This run uses the IHP SG13G2 PDK with a modified .lib file. The gates' delay, capacitance and power values were changed, so the results differ from those of the original IHP SG13G2. The other PDK files (.lef, .gds, wire RC) are unchanged.

## src/rtl/stream_demux.sv

```systemverilog
// Routes one input stream to one of four single-beat registered output slots selected by in_sel.
// Latency 1 cycle; in_ready depends only on the selected slot (free or draining this cycle).
module stream_demux #(
    parameter int WIDTH = 8
) (
    input  logic             clk,
    input  logic             rst_n,
    input  logic             in_valid,
    output logic             in_ready,
    input  logic [1:0]       in_sel,
    input  logic [WIDTH-1:0] in_data,
    output logic [3:0]       out_valid,
    input  logic [3:0]       out_ready,
    output logic [WIDTH-1:0] out_a,
    output logic [WIDTH-1:0] out_b,
    output logic [WIDTH-1:0] out_c,
    output logic [WIDTH-1:0] out_d,
    output logic [15:0]      beat_count
);

    logic [3:0]       vld_q, vld_d;
    logic [WIDTH-1:0] dat_q [4];
    logic [WIDTH-1:0] dat_d [4];
    logic [15:0]      cnt_q, cnt_d;
    logic             in_hs;

    // A slot draining this cycle is free, so a stream into one channel never bubbles.
    always_comb begin
        in_ready = !vld_q[in_sel] || out_ready[in_sel];
        in_hs    = in_valid && in_ready;
        vld_d    = vld_q;
        dat_d    = dat_q;
        cnt_d    = cnt_q + 16'(in_hs);
        for (int i = 0; i < 4; i++) begin
            if (vld_q[i] && out_ready[i]) begin
                vld_d[i] = 1'b0;
            end
            // Load wins over drain so a same-cycle drain+load keeps the slot full.
            if (in_hs && (in_sel == 2'(i))) begin
                vld_d[i] = 1'b1;
                dat_d[i] = in_data;
            end
        end
    end

    always_ff @(posedge clk or negedge rst_n) begin
        if (!rst_n) begin
            vld_q <= '0;
            cnt_q <= '0;
            for (int i = 0; i < 4; i++) begin
                dat_q[i] <= '0;
            end
        end else begin
            vld_q <= vld_d;
            cnt_q <= cnt_d;
            for (int i = 0; i < 4; i++) begin
                dat_q[i] <= dat_d[i];
            end
        end
    end

    assign out_valid  = vld_q;
    assign out_a      = dat_q[0];
    assign out_b      = dat_q[1];
    assign out_c      = dat_q[2];
    assign out_d      = dat_q[3];
    assign beat_count = cnt_q;

endmodule

```

## config.mk

```make
export PLATFORM = ihp-sg13g2
export DESIGN_NAME = stream_demux
export DESIGN_NICKNAME = d
export VERILOG_FILES = /design/src/rtl/stream_demux.sv
export SDC_FILE = /design/constraint.sdc
export NUM_CORES = 1
export LEC_CHECK = 0
export BUFFER_PORTS_ARGS = -buffer_cell sg13g2_buf_2
export CELL_PAD_IN_SITES_DETAIL_PLACEMENT = 0
export CELL_PAD_IN_SITES_GLOBAL_PLACEMENT = 2
export CORE_MARGIN = 25
export CORE_UTILIZATION = 32
export DETAILED_ROUTE_END_ITERATION = 10
export LIB_FILES = /design/modified/sg13g2_stdcell_typ_1p20V_25C.lib
export PLACE_DENSITY = 0.85
export SLEW_MARGIN = 20
export SYNTH_ARGS = -nofsm -noshare
export SYNTH_HDL_FRONTEND = slang
export SYNTH_SLANG_ARGS = --single-unit
```

## constraint.sdc

```tcl
create_clock -name clk -period 1.4 [get_ports clk]
set_clock_uncertainty 0.2 [all_clocks]
set_input_delay 0.21 -clock clk [delete_from_list [all_inputs] [get_ports clk]]
set_output_delay 0.21 -clock clk [all_outputs]
set_load 0.02 [all_outputs]
```

## ihp-sg13g2_excerpts/config.mk

```make
# Excerpt of ihp-sg13g2/config.mk
# The design's config.mk overrides what is set with ?=.
export DONT_USE_CELLS += \
sg13g2_lgcp_1 \
sg13g2_sighold \
sg13g2_slgcp_1 \
sg13g2_dfrbp_2
export IO_PLACER_V ?= Metal2
export IO_PLACER_H ?= Metal3
export MIN_ROUTING_LAYER    ?= Metal2
export MAX_ROUTING_LAYER    ?= Metal5
```

## ihp-sg13g2_excerpts/tech.lef

```lef
# Excerpt of ihp-sg13g2/lef/sg13g2_tech.lef
LAYER Metal1
  TYPE ROUTING ;
  DIRECTION HORIZONTAL ;
  PITCH 0.42 ;
  WIDTH 0.16 ;
END Metal1
LAYER Metal2
  TYPE ROUTING ;
  DIRECTION VERTICAL ;
  PITCH 0.48 ;
  WIDTH 0.20 ;
END Metal2
LAYER Metal3
  TYPE ROUTING ;
  DIRECTION HORIZONTAL ;
  PITCH 0.42 ;
  WIDTH 0.20 ;
END Metal3
LAYER Metal4
  TYPE ROUTING ;
  DIRECTION VERTICAL ;
  PITCH 0.48 ;
  WIDTH 0.20 ;
END Metal4
LAYER Metal5
  TYPE ROUTING ;
  DIRECTION HORIZONTAL ;
  PITCH 0.42 ;
  WIDTH 0.20 ;
END Metal5
# Excerpt of ihp-sg13g2/lef/sg13g2_stdcell.lef
SITE CoreSite
  CLASS CORE ;
  SIZE 0.48 BY 3.78 ;
END CoreSite
```

## ihp-sg13g2_excerpts/setRC.tcl

```tcl
# Excerpt of ihp-sg13g2/setRC.tcl
# Resistance in kohm and capacitance in pF, per um of wire. Final timing uses extracted values instead.
set_layer_rc -layer Metal2 -resistance 2.53519E-03 -capacitance 1.69121E-04
set_layer_rc -layer Metal3 -resistance 1.54329E-03 -capacitance 1.82832E-04
set_layer_rc -layer Metal4 -resistance 6.31424E-04 -capacitance 1.66454E-04
set_layer_rc -layer Metal5 -resistance 6.84051E-04 -capacitance 8.57431E-05
set_wire_rc -signal -resistance 2.07259E-03 -capacitance 1.73072E-04
set_wire_rc -clock -resistance 2.48603E-03 -capacitance 1.44812E-04
```

## ihp-sg13g2_excerpts/modified/cells.lib

```liberty
/* modified .lib (not the original values) */
/* An excerpt, not the whole library; the values are the modified ones that the flow read. Cells:
   for some kinds of gate, the type with the most instances after synthesis. Some cells of the worst
   setup path after layout are included. Delay tables are given for some arcs of that path, cut to
   the rows and columns near its slews and loads. The other tables are samples, cut to their first
   index points. Other cells, attributes and tables are omitted. */
/* /design/modified/sg13g2_stdcell_typ_1p20V_25C.lib (modified) */
library (sg13g2_stdcell_typ_1p20V_25C) {
  delay_model : table_lookup;
  capacitive_load_unit (1,pf);
  leakage_power_unit : "1pW";
  time_unit : "1ns";
  voltage_unit : "1V";
  nom_voltage : 1.2;
  power_lut_template (POWER_7x7ds1) {
    variable_1 : input_transition_time;
    variable_2 : total_output_net_capacitance;
  }
  lu_table_template (TIMING_DELAY_7x7ds1) {
    variable_1 : input_net_transition;
    variable_2 : total_output_net_capacitance;
  }
  power_lut_template (passive_POWER_7x1ds1) {
    variable_1 : input_transition_time;
  }
  cell (sg13g2_and2_1) {
    area : 9.072;
    cell_leakage_power : 352.282;
    pin (X) {
      direction : "output";
      function : "(A*B)";
      timing () {
        related_pin : "A";
        timing_sense : positive_unate;
        timing_type : combinational;
        cell_rise (TIMING_DELAY_7x7ds1) {
          index_1 ("0.0186, 0.0966");
          index_2 ("0.001, 0.0234");
          values ( \
            "0.053701, 0.109416", \
            "0.0797746, 0.136278" \
          );
        }
      }
    }
    pin (A) {
      direction : "input";
      capacitance : 0.00284767;
    }
    pin (B) {
      direction : "input";
      capacitance : 0.00284045;
    }
  }
  cell (sg13g2_buf_1) {
    area : 7.2576;
    cell_leakage_power : 152.237;
    pin (X) {
      direction : "output";
      function : "A";
    }
    pin (A) {
      direction : "input";
      capacitance : 0.00271607;
    }
  }
  cell (sg13g2_buf_8) {
    area : 23.5872;
    pin (X) {
      direction : "output";
      function : "A";
      timing () {
        related_pin : "A";
        timing_sense : positive_unate;
        timing_type : combinational;
        cell_rise (TIMING_DELAY_7x7ds1) {
          index_1 ("0.0186, 0.0966");
          index_2 ("0.001, 0.1872");
          values ( \
            "0.0530769, 0.122275", \
            "0.0889946, 0.15931" \
          );
        }
        cell_fall (TIMING_DELAY_7x7ds1) {
          index_1 ("0.0186, 0.0966");
          index_2 ("0.001, 0.1872");
          values ( \
            "0.0598888, 0.122155", \
            "0.0951881, 0.158603" \
          );
        }
      }
    }
    pin (A) {
      direction : "input";
      capacitance : 0.0102789;
    }
  }
  cell (sg13g2_dfrbpq_1) {
    area : 48.9888;
    cell_leakage_power : 1118.03;
    pin (Q) {
      direction : "output";
      function : "IQ";
    }
    pin (CLK) {
      direction : "input";
      capacitance : 0.00360058;
      internal_power () {
        rise_power (passive_POWER_7x1ds1) {
          index_1 ("0.0186, 0.0966");
          values ( \
            "0.0180063, 0.0173766" \
          );
        }
      }
    }
    pin (D) {
      direction : "input";
      capacitance : 0.00184551;
    }
    pin (RESET_B) {
      direction : "input";
      capacitance : 0.00661266;
    }
    ff (IQ,IQN) {
      clear : "RESET_B'";
      clocked_on : "CLK";
      next_state : "D";
    }
  }
  cell (sg13g2_dfrbpq_2) {
    area : 50.8032;
    pin (Q) {
      direction : "output";
      function : "IQ";
      timing () {
        related_pin : "CLK";
        timing_sense : non_unate;
        timing_type : rising_edge;
        cell_rise (TIMING_DELAY_7x7ds1) {
          index_1 ("0.0186, 0.0966, 0.174");
          index_2 ("0.001, 0.0468");
          values ( \
            "0.167479, 0.239245", \
            "0.205028, 0.276785", \
            "0.230715, 0.302456" \
          );
        }
      }
    }
    pin (CLK) {
      direction : "input";
      capacitance : 0.00361278;
    }
    pin (D) {
      direction : "input";
      capacitance : 0.00185026;
    }
    pin (RESET_B) {
      direction : "input";
      capacitance : 0.00666994;
    }
    ff (IQ,IQN) {
      clear : "RESET_B'";
      clocked_on : "CLK";
      next_state : "D";
    }
  }
  cell (sg13g2_inv_1) {
    area : 5.4432;
    cell_leakage_power : 127.266;
    pin (Y) {
      direction : "output";
      function : "!(A)";
    }
    pin (A) {
      direction : "input";
      capacitance : 0.00389973;
    }
  }
  cell (sg13g2_inv_4) {
    area : 10.8864;
    pin (Y) {
      direction : "output";
      function : "!(A)";
      timing () {
        related_pin : "A";
        timing_sense : negative_unate;
        timing_type : combinational;
        cell_fall (TIMING_DELAY_7x7ds1) {
          index_1 ("0.0186, 0.0966");
          index_2 ("0.001, 0.0936, 0.156");
          values ( \
            "0.0149634, 0.0663452, 0.0983876", \
            "0.0294219, 0.108263, 0.143121" \
          );
        }
      }
    }
    pin (A) {
      direction : "input";
      capacitance : 0.0152607;
    }
  }
  cell (sg13g2_mux2_1) {
    area : 18.144;
    cell_leakage_power : 667.579;
    pin (X) {
      direction : "output";
      function : "(!S*A0)+(S*A1)";
      internal_power () {
        related_pin : "S";
        rise_power (POWER_7x7ds1) {
          index_1 ("0.0186, 0.0966");
          index_2 ("0.001, 0.0234");
          values ( \
            "0.0148859, 0.0155101", \
            "0.0147361, 0.0153286" \
          );
        }
      }
    }
    pin (A0) {
      direction : "input";
      capacitance : 0.00278055;
    }
    pin (A1) {
      direction : "input";
      capacitance : 0.00288461;
    }
    pin (S) {
      direction : "input";
      capacitance : 0.00505031;
    }
  }
  cell (sg13g2_mux4_1) {
    area : 38.1024;
    pin (X) {
      direction : "output";
      function : "(A0*(!S0*!S1))+(A1*(S0*!S1))+(A2*(!S0*S1))+(A3*(S0*S1))";
      timing () {
        related_pin : "A3";
        timing_sense : positive_unate;
        timing_type : combinational;
        cell_rise (TIMING_DELAY_7x7ds1) {
          index_1 ("0.0186, 0.0966, 0.174");
          index_2 ("0.001, 0.0234");
          values ( \
            "0.150884, 0.238525", \
            "0.189663, 0.277494", \
            "0.220882, 0.309686" \
          );
        }
      }
    }
    pin (A0) {
      direction : "input";
      capacitance : 0.0027824;
    }
    pin (A1) {
      direction : "input";
      capacitance : 0.00275974;
    }
    pin (A2) {
      direction : "input";
      capacitance : 0.00278105;
    }
    pin (A3) {
      direction : "input";
      capacitance : 0.00284281;
    }
    pin (S0) {
      direction : "input";
      capacitance : 0.00824878;
    }
    pin (S1) {
      direction : "input";
      capacitance : 0.00501805;
    }
  }
  cell (sg13g2_nand2_1) {
    area : 7.2576;
    cell_leakage_power : 125.118;
    pin (Y) {
      direction : "output";
      function : "!(A*B)";
      timing () {
        related_pin : "A";
        timing_sense : negative_unate;
        timing_type : combinational;
        cell_rise (TIMING_DELAY_7x7ds1) {
          index_1 ("0.0186, 0.0966");
          index_2 ("0.001, 0.0234, 0.039");
          values ( \
            "0.0231724, 0.0885975, 0.132698", \
            "0.0445797, 0.132103, 0.177777" \
          );
        }
      }
    }
    pin (A) {
      direction : "input";
      capacitance : 0.00435775;
    }
    pin (B) {
      direction : "input";
      capacitance : 0.00449696;
    }
  }
  cell (sg13g2_nor2b_2) {
    area : 12.7008;
    pin (Y) {
      direction : "output";
      function : "!(A+!B_N)";
      timing () {
        related_pin : "B_N";
        timing_sense : positive_unate;
        timing_type : combinational;
        cell_rise (TIMING_DELAY_7x7ds1) {
          index_1 ("0.0186, 0.0966");
          index_2 ("0.001, 0.0468");
          values ( \
            "0.0793429, 0.216122", \
            "0.11775, 0.254648" \
          );
        }
      }
    }
    pin (A) {
      direction : "input";
      capacitance : 0.00828061;
    }
    pin (B_N) {
      direction : "input";
      capacitance : 0.00391349;
    }
  }
  cell (sg13g2_nor4_1) {
    area : 10.8864;
    cell_leakage_power : 144.655;
    pin (Y) {
      direction : "output";
      function : "!(A+B+C+D)";
    }
    pin (A) {
      direction : "input";
      capacitance : 0.00436065;
    }
    pin (B) {
      direction : "input";
      capacitance : 0.00438438;
    }
    pin (C) {
      direction : "input";
      capacitance : 0.0043396;
    }
    pin (D) {
      direction : "input";
      capacitance : 0.00413558;
    }
  }
  cell (sg13g2_o21ai_1) {
    area : 9.072;
    cell_leakage_power : 188.694;
    pin (Y) {
      direction : "output";
      function : "!((A1+A2)*B1)";
      timing () {
        related_pin : "A1";
        timing_sense : negative_unate;
        timing_type : combinational;
        cell_rise (TIMING_DELAY_7x7ds1) {
          index_1 ("0.0186, 0.0966, 0.174");
          index_2 ("0.001, 0.0234, 0.039");
          values ( \
            "0.0728572, 0.243753, 0.360773", \
            "0.10393, 0.279075, 0.396402", \
            "0.124134, 0.309304, 0.427061" \
          );
        }
      }
    }
    pin (A1) {
      direction : "input";
      capacitance : 0.0052259;
    }
    pin (A2) {
      direction : "input";
      capacitance : 0.00517793;
    }
    pin (B1) {
      direction : "input";
      capacitance : 0.00497493;
    }
  }
  cell (sg13g2_or3_1) {
    area : 12.7008;
    cell_leakage_power : 215.804;
    pin (X) {
      direction : "output";
      function : "(A+B+C)";
      timing () {
        related_pin : "A";
        timing_sense : positive_unate;
        timing_type : combinational;
        cell_rise (TIMING_DELAY_7x7ds1) {
          index_1 ("0.0186, 0.0966, 0.174");
          index_2 ("0.001, 0.0234");
          values ( \
            "0.0877967, 0.179788", \
            "0.143401, 0.235929", \
            "0.181205, 0.275218" \
          );
        }
      }
    }
    pin (A) {
      direction : "input";
      capacitance : 0.00394323;
    }
    pin (B) {
      direction : "input";
      capacitance : 0.003842;
    }
    pin (C) {
      direction : "input";
      capacitance : 0.00365268;
    }
  }
  cell (sg13g2_xnor2_1) {
    area : 14.5152;
    cell_leakage_power : 446.016;
    pin (Y) {
      direction : "output";
      function : "!(A^B)";
      timing () {
        related_pin : "A";
        timing_sense : non_unate;
        timing_type : combinational;
        cell_rise (TIMING_DELAY_7x7ds1) {
          index_1 ("0.0186, 0.0966, 0.174");
          index_2 ("0.001, 0.0234, 0.039");
          values ( \
            "0.069083, 0.236747, 0.350961", \
            "0.104061, 0.2776, 0.392276", \
            "0.12579, 0.312886, 0.428553" \
          );
        }
      }
      internal_power () {
        related_pin : "B";
        rise_power (POWER_7x7ds1) {
          index_1 ("0.0186, 0.0966");
          index_2 ("0.001, 0.0234");
          values ( \
            "0.00875013, 0.00871376", \
            "0.00837922, 0.00855263" \
          );
        }
      }
    }
    pin (A) {
      direction : "input";
      capacitance : 0.0069148;
    }
    pin (B) {
      direction : "input";
      capacitance : 0.00625862;
    }
  }
}
```

(results with the modified .lib)
# Yosys cells after proc, flatten, opt, wreduce, memory -nomap -nowiden
# Cells that the tools add are included.
dict set report totals {
  output_inout_bits 53
  wordCells 42
  latchBits 0
  mem_count 0
  reg_bits 52
  ram_bits 0
  romBits 0
}
dict set report op_classes {
  div_mod_pow 0
  eq_ne 3
  shifts 0
  n_reduce_logical 16
  n_mul 0
  order_cmp 1
  n_addsub 1
  n_bitwise 0
  muxes 12
}
# cell n
set ops {}
lappend ops {{adder 16 x 1 -> 16 bit} 1}
lappend ops {{two-way mux 1 bit} 10}
lappend ops {{logical AND 1 bit} 9}
lappend ops {{nonzero test 2 bit} 4}
lappend ops {{binary-select mux 1 bit (select 2 bit)} 2}
lappend ops {{equality test 2 bit, second input constant} 2}
lappend ops {{less-than comparator 2 x 3 -> 1 bit, second input constant} 1}
lappend ops {{equality test 2 x 1 -> 1 bit, second input constant} 1}
lappend ops {{zero test 2 bit} 1}
lappend ops {{zero test 1 bit} 1}
lappend ops {{logical OR 1 bit} 1}

# Logic depth before layout (Yosys ltp)
dict set report depth {
  ltp_word 7
  mapped_depth 5
  mapped_depth_nobuf 5
}

# Worst setup path after synthesis
# OpenSTA, ideal clock, no wires.
dict set report synth_timing {
  path_kind {flip-flop to flip-flop}
  start {register cnt_q[5], in the netlist beat_count[5]}
  end {register cnt_q[14], in the netlist beat_count[14]}
  setup_time_ns 0.131
  t_arrival_ns 1.245
  synth_period_minus_slack_ns 1.576
  path_slack_ns -0.176
  stages_incl_launch_ff 5
  path_buffers 0
  path_cell_list {dfrbpq_1 > nand4_1 > or3_1 > nor4_1 > xor2_1}
}
dict set report synth_between {
  elab_chain_cells 1
}
# element line
set synth_lines {}
lappend synth_lines {{start, declared} 24} ;# logic [15:0] cnt_q, cnt_d;
lappend synth_lines {{start signal, assigned} 55} ;# cnt_q <= cnt_d;
lappend synth_lines {{adder 16 x 1 -> 16 bit} 33} ;# cnt_d = cnt_q + 16'(in_hs);
lappend synth_lines {{via cnt_d[14]} 24}
# The timed path passes the listed nets, and every way through them passes these cells.
# A chain may end at the register's enable or synchronous reset.

# Worst setup path in the final report
dict set report layout_timing {
  start {register vld_q[2], in the netlist out_valid[2]}
  end {output in_ready}
}
dict set report layout_between {
  elab_chain_cells 4
}
# element line
set layout_lines {}
lappend layout_lines {{start, declared} 21} ;# logic [3:0] vld_q, vld_d;
lappend layout_lines {{start signal, assigned} 54} ;# vld_q <= vld_d;
lappend layout_lines {{binary-select mux 1 bit (select 2 bit)} 29} ;# in_ready = !vld_q[in_sel] || out_ready[in_sel];
lappend layout_lines {{two-way mux 1 bit (implied by the code)} 29}
lappend layout_lines {{zero test 1 bit} 29}
lappend layout_lines {{logical OR 1 bit} 29}
lappend layout_lines {{end, declared} 9} ;# output logic in_ready,
# No other way between the ends. The select of a mux whose other input is x is not followed.

# Cells and area after synthesis, for the excerpt's cell types
# cell_type n area_um2
set synth_cell_usage {}
lappend synth_cell_usage {dfrbpq_1 52 2547.4}
lappend synth_cell_usage {mux2_1 32 580.6}
lappend synth_cell_usage {xnor2_1 9 130.6}
lappend synth_cell_usage {inv_1 8 43.5}
lappend synth_cell_usage {nor4_1 7 76.2}
lappend synth_cell_usage {nand2_1 5 36.3}
lappend synth_cell_usage {o21ai_1 3 27.2}
lappend synth_cell_usage {buf_1 2 14.5}
lappend synth_cell_usage {mux4_1 1 38.1}
lappend synth_cell_usage {or3_1 1 12.7}
lappend synth_cell_usage {and2_1 1 9.1}
lappend synth_cell_usage {{other types (11)} 33 368.3}
lappend synth_cell_usage {{all cells} 154 3884.6}

# Worst setup path after layout, arc by arc
# Loads are pin plus wire capacitance. Wire resistance can move a delay away from a plain table lookup.
dict set report layout_path_start {
  path_kind {flip-flop to output port}
  launch_clock_arrival_ns 0.2294
}
# cell_type arc edges wire_delay_in_ns input_transition_ns fanout output_load_pF arc_delay_ns
set layout_path_arcs {}
lappend layout_path_arcs {dfrbpq_2 {CLK to Q} {rise to rise} 0.0000 0.0508 3 0.0164 0.2070}
lappend layout_path_arcs {nor2b_2 {B_N to Y} {rise to rise} 0.0002 0.0461 2 0.0085 0.1152}
lappend layout_path_arcs {mux4_1 {A3 to X} {rise to rise} 0.0001 0.0532 1 0.0119 0.2107}
lappend layout_path_arcs {buf_8 {A to X} {rise to rise} 0.0001 0.0736 5 0.0480 0.0959}
lappend layout_path_arcs {inv_4 {A to Y} {rise to fall} 0.0002 0.0360 5 0.0354 0.0392}
lappend layout_path_arcs {buf_8 {A to X} {fall to fall} 0.0007 0.0326 1 0.0236 0.0737}
dict set report layout_path_end {
  t_arrival_ns 0.9726
  required_ns 0.9900
  path_slack_ns 0.0174
}

(results with the modified .lib)
==> impl_results.md <==
- Status: finished clean
- Tightest Pin Transition: 231 ps
- CTS Root Cell: buf_4
- Setup Viol. Count Final: 0
- Wire length on Metal4: 57 µm
- Cell Rows: 28
- Final #Nets: 311
- Crit path kind: flip-flop to output port
- Top cells by area, synth: dfrbpq_1, mux2_1, xnor2_1, xor2_1, nor4_1
- Syn Area/Cell: 25.2 µm²
- LEAKAGE: 1010 nW
- Metal2 WL: 5020 µm
- GPL Wtd Cong: 0.505
- Largest net degree at the start of global routing: 9
- H-tree Lvls: 3
- Cells along the critical path: nor2b_2, mux4_1, buf_8, inv_4, buf_8
- Post-synthesis sequential area ratio: 65.6%
- Synth top area share: 65.6%
- Crit path max-delay cell type: dfrbpq_2
- Crit path arrival time: 970 ps
- Max FO, Critical Path: 5
- Final Hold Viols: 0
- DR DRC count: 0
- Yosys warning total: 1
- Final Cell Area: 5440 µm²
- Number of clock sinks: 52
- Req. time, crit path: 990 ps
- Grt ovf: 0
- Slew Limit Fails: 0
- Critical path's most frequent cell: buf_8
- Chip Height: 160 µm
- Share of cells above drive strength 1: 39.9%
- Non-Filler Instances: 296
- CTS Buffer Depth: 2
- Worst path max stage delay: 210 ps
- Post-synth top area cell: dfrbpq_1
- Die area: 25,700 µm²
- Placed Instances: 256
- Chip Width: 160 µm
- First-pass detailed-route iteration total: 2
- Cells after Synth: 154
- Initial drt markers: 60
- Cell area power density: 1080 nW/µm²
- Slew margin rel.: 90.8%
- Number of port buffers: 69
- Vias per inst: 5.34
- RSZ-0062 raised after global routing: true
- HPWL after detailed placement: 6590 µm
- Max-cap viol count: 0
- Total number of vias: 1,581
- First-pass GRT wire length: 12,500 µm
- Syn Std Cell Area: 3880 µm²
- Area Growth Syn to Fin: 40.1%
- DP Area: 4860 µm²
- WL Metal3: 3490 µm
- Vias in the first global route: 1,746
- Diode count: 0
- Reg clk slew, reported paths: 50 ps
- Synth unique cells: 22
- Num tapcells: 0
- Max-fanout violation count: 0
- Syn_nets: 171
- Initial Utilization: 33.5%
- Synthesis-stage register bit count: 52
- Drt total wl: 8560 µm
- CP Launch Type: flip-flop
- # IOs: 70
- TNS Setup: 0 ps
- Routed len/inst: 28.9 µm
- Nature of the critical path endpoint: output port
- Maximum clock rate: 723 MHz
- Fin crit period: 1380 ps
- Initial antenna violation count: 0
- Hold WC Path Type: primary input to flip-flop
- CTS tree: done
- Total GRT Usage: 4.53%
- Worst-Skew Late Latency: 230 ps
- Num CTS Buffers: 9
- Core area: 11,600 µm²
- Part of the cycle the worst path needs: 98.8%
- Peak VDD IR: 12,800 µV
- ANT nets after route: 0
==> timing repair <==
action | in CTS | in global routing
endpoints found under the hold margin | 35 | 0
setup endpoints to repair | 1 | 12
pin swaps | 0 | 11
hold buffers | 12 | 0
gates resized for setup | 9 | 16
setup buffers | 5 | 11
==> state kept, by name, summed over array words and instances (netlist names) <==
| name | flops |
|---|---|
| out_a | 8 |
| out_c | 8 |
| out_b | 8 |
| out_d | 8 |
| out_valid | 4 |
| beat_count | 16 |
==> layer usage <==
metal	vias up	track usage, %	part of all wire [%]
Metal1	869	-	-
Metal3	8	6.82	41
Metal4	0	0	0.67
Metal5	-	0	0
Metal2	704	11.9	59
==> worst paths after layout <==
kind	start	to	slack (ps)	cells after the start
hold / removal	out_ready[2]	out_valid[2]$_DFFE_PN0P_	10	3
setup reg to reg	out_valid[2]$_DFFE_PN0P_	beat_count[12]$_DFF_PN0_	30	6
min in group asynchronous	rst_n	out_d[1]$_DFFE_PN0P_	360	2
max in group asynchronous	rst_n	out_valid[3]$_DFFE_PN0P_	270	4
hold reg to reg	beat_count[15]$_DFF_PN0_	beat_count[15]$_DFF_PN0_	120	1
setup / recovery	out_valid[2]$_DFFE_PN0P_	in_ready	20	5
==> synth_stat cells, drive strengths merged <==
cell	number
and2	1
nand2	5
nand4	4
mux4	1
nor2b	4
nor3	6
xnor2	9
or2	1
mux2	32
nand3	4
o21ai	3
nor4	8
xor2	7
nand2b	3
inv	8
nor2	2
dfrbpq	52
or3	1
buf	3
==> metrics by stage <==
step | power (mW) | util (%) | hold slack (ps) | setup slack, ps
global placement | 5.05 | 41.9 | 101 | -36.5
detailed placement | 5.06 | 41.9 | 101 | -75.6
floorplan | 4.54 | - | 98.9 | -103
CTS | 5.86 | 45.7 | 4.53 | -32.5
global route | 6.05 | 47.0 | 25.4 | -73.5
finish | 5.87 | 47.0 | 11.0 | 17.3
==> kinds of logic (layout without fill, tap and decap cells) <==
family / count (synthesis) / after routing / synth area share, %
AO/OA/AOI/OAI: 3 / 3 / 0.701
XOR/XNOR: 16 / 16 / 5.98
buffers and inverters: 11 / 153 / 1.73
flip-flops: 52 / 52 / 65.6
multiplexers: 33 / 33 / 15.9
AND/OR/NAND/NOR: 39 / 39 / 10.1
==> final cells by class <==
type                       instances  area, µm²
clock buffer                       9        131
clock inverter                     4       21.8
fill                             675       6140
inverter                           8       49.0
multi-input combinational         91       1380
sequential                        52       2560
timing repair buffer             132       1300
==> cells in the final DEF, fill, tap and decap left out, types with 8 or more instances in the layout <==
| cell | n |
|---|---|
| dfrbpq_1 | 44 |
| inv_1 | 11 |
| buf_2 | 74 |
| buf_4 | 13 |
| mux2_1 | 32 |
| nor4_2 | 8 |
| xnor2_1 | 9 |
| dlygate4sd3_1 | 12 |
| buf_1 | 38 |
| dfrbpq_2 | 8 |
==> critical path: cells and delay by family (launching register included) <==
kind / cells / cell delay (ps)
buf+inv: 3 / 210
flops: 1 / 210
mux: 1 / 210
simple gates: 1 / 120
==> report_power, final <==
part | switching (mW) | total (mW) | internal (mW)
Sequential | 0.131 | 4.01 | 3.88
Clock | 0.368 | 0.767 | 0.397
Combinational | 0.472 | 1.10 | 0.624
Total | 0.971 | 5.87 | 4.90
Power figures use the tool's default switching activity.
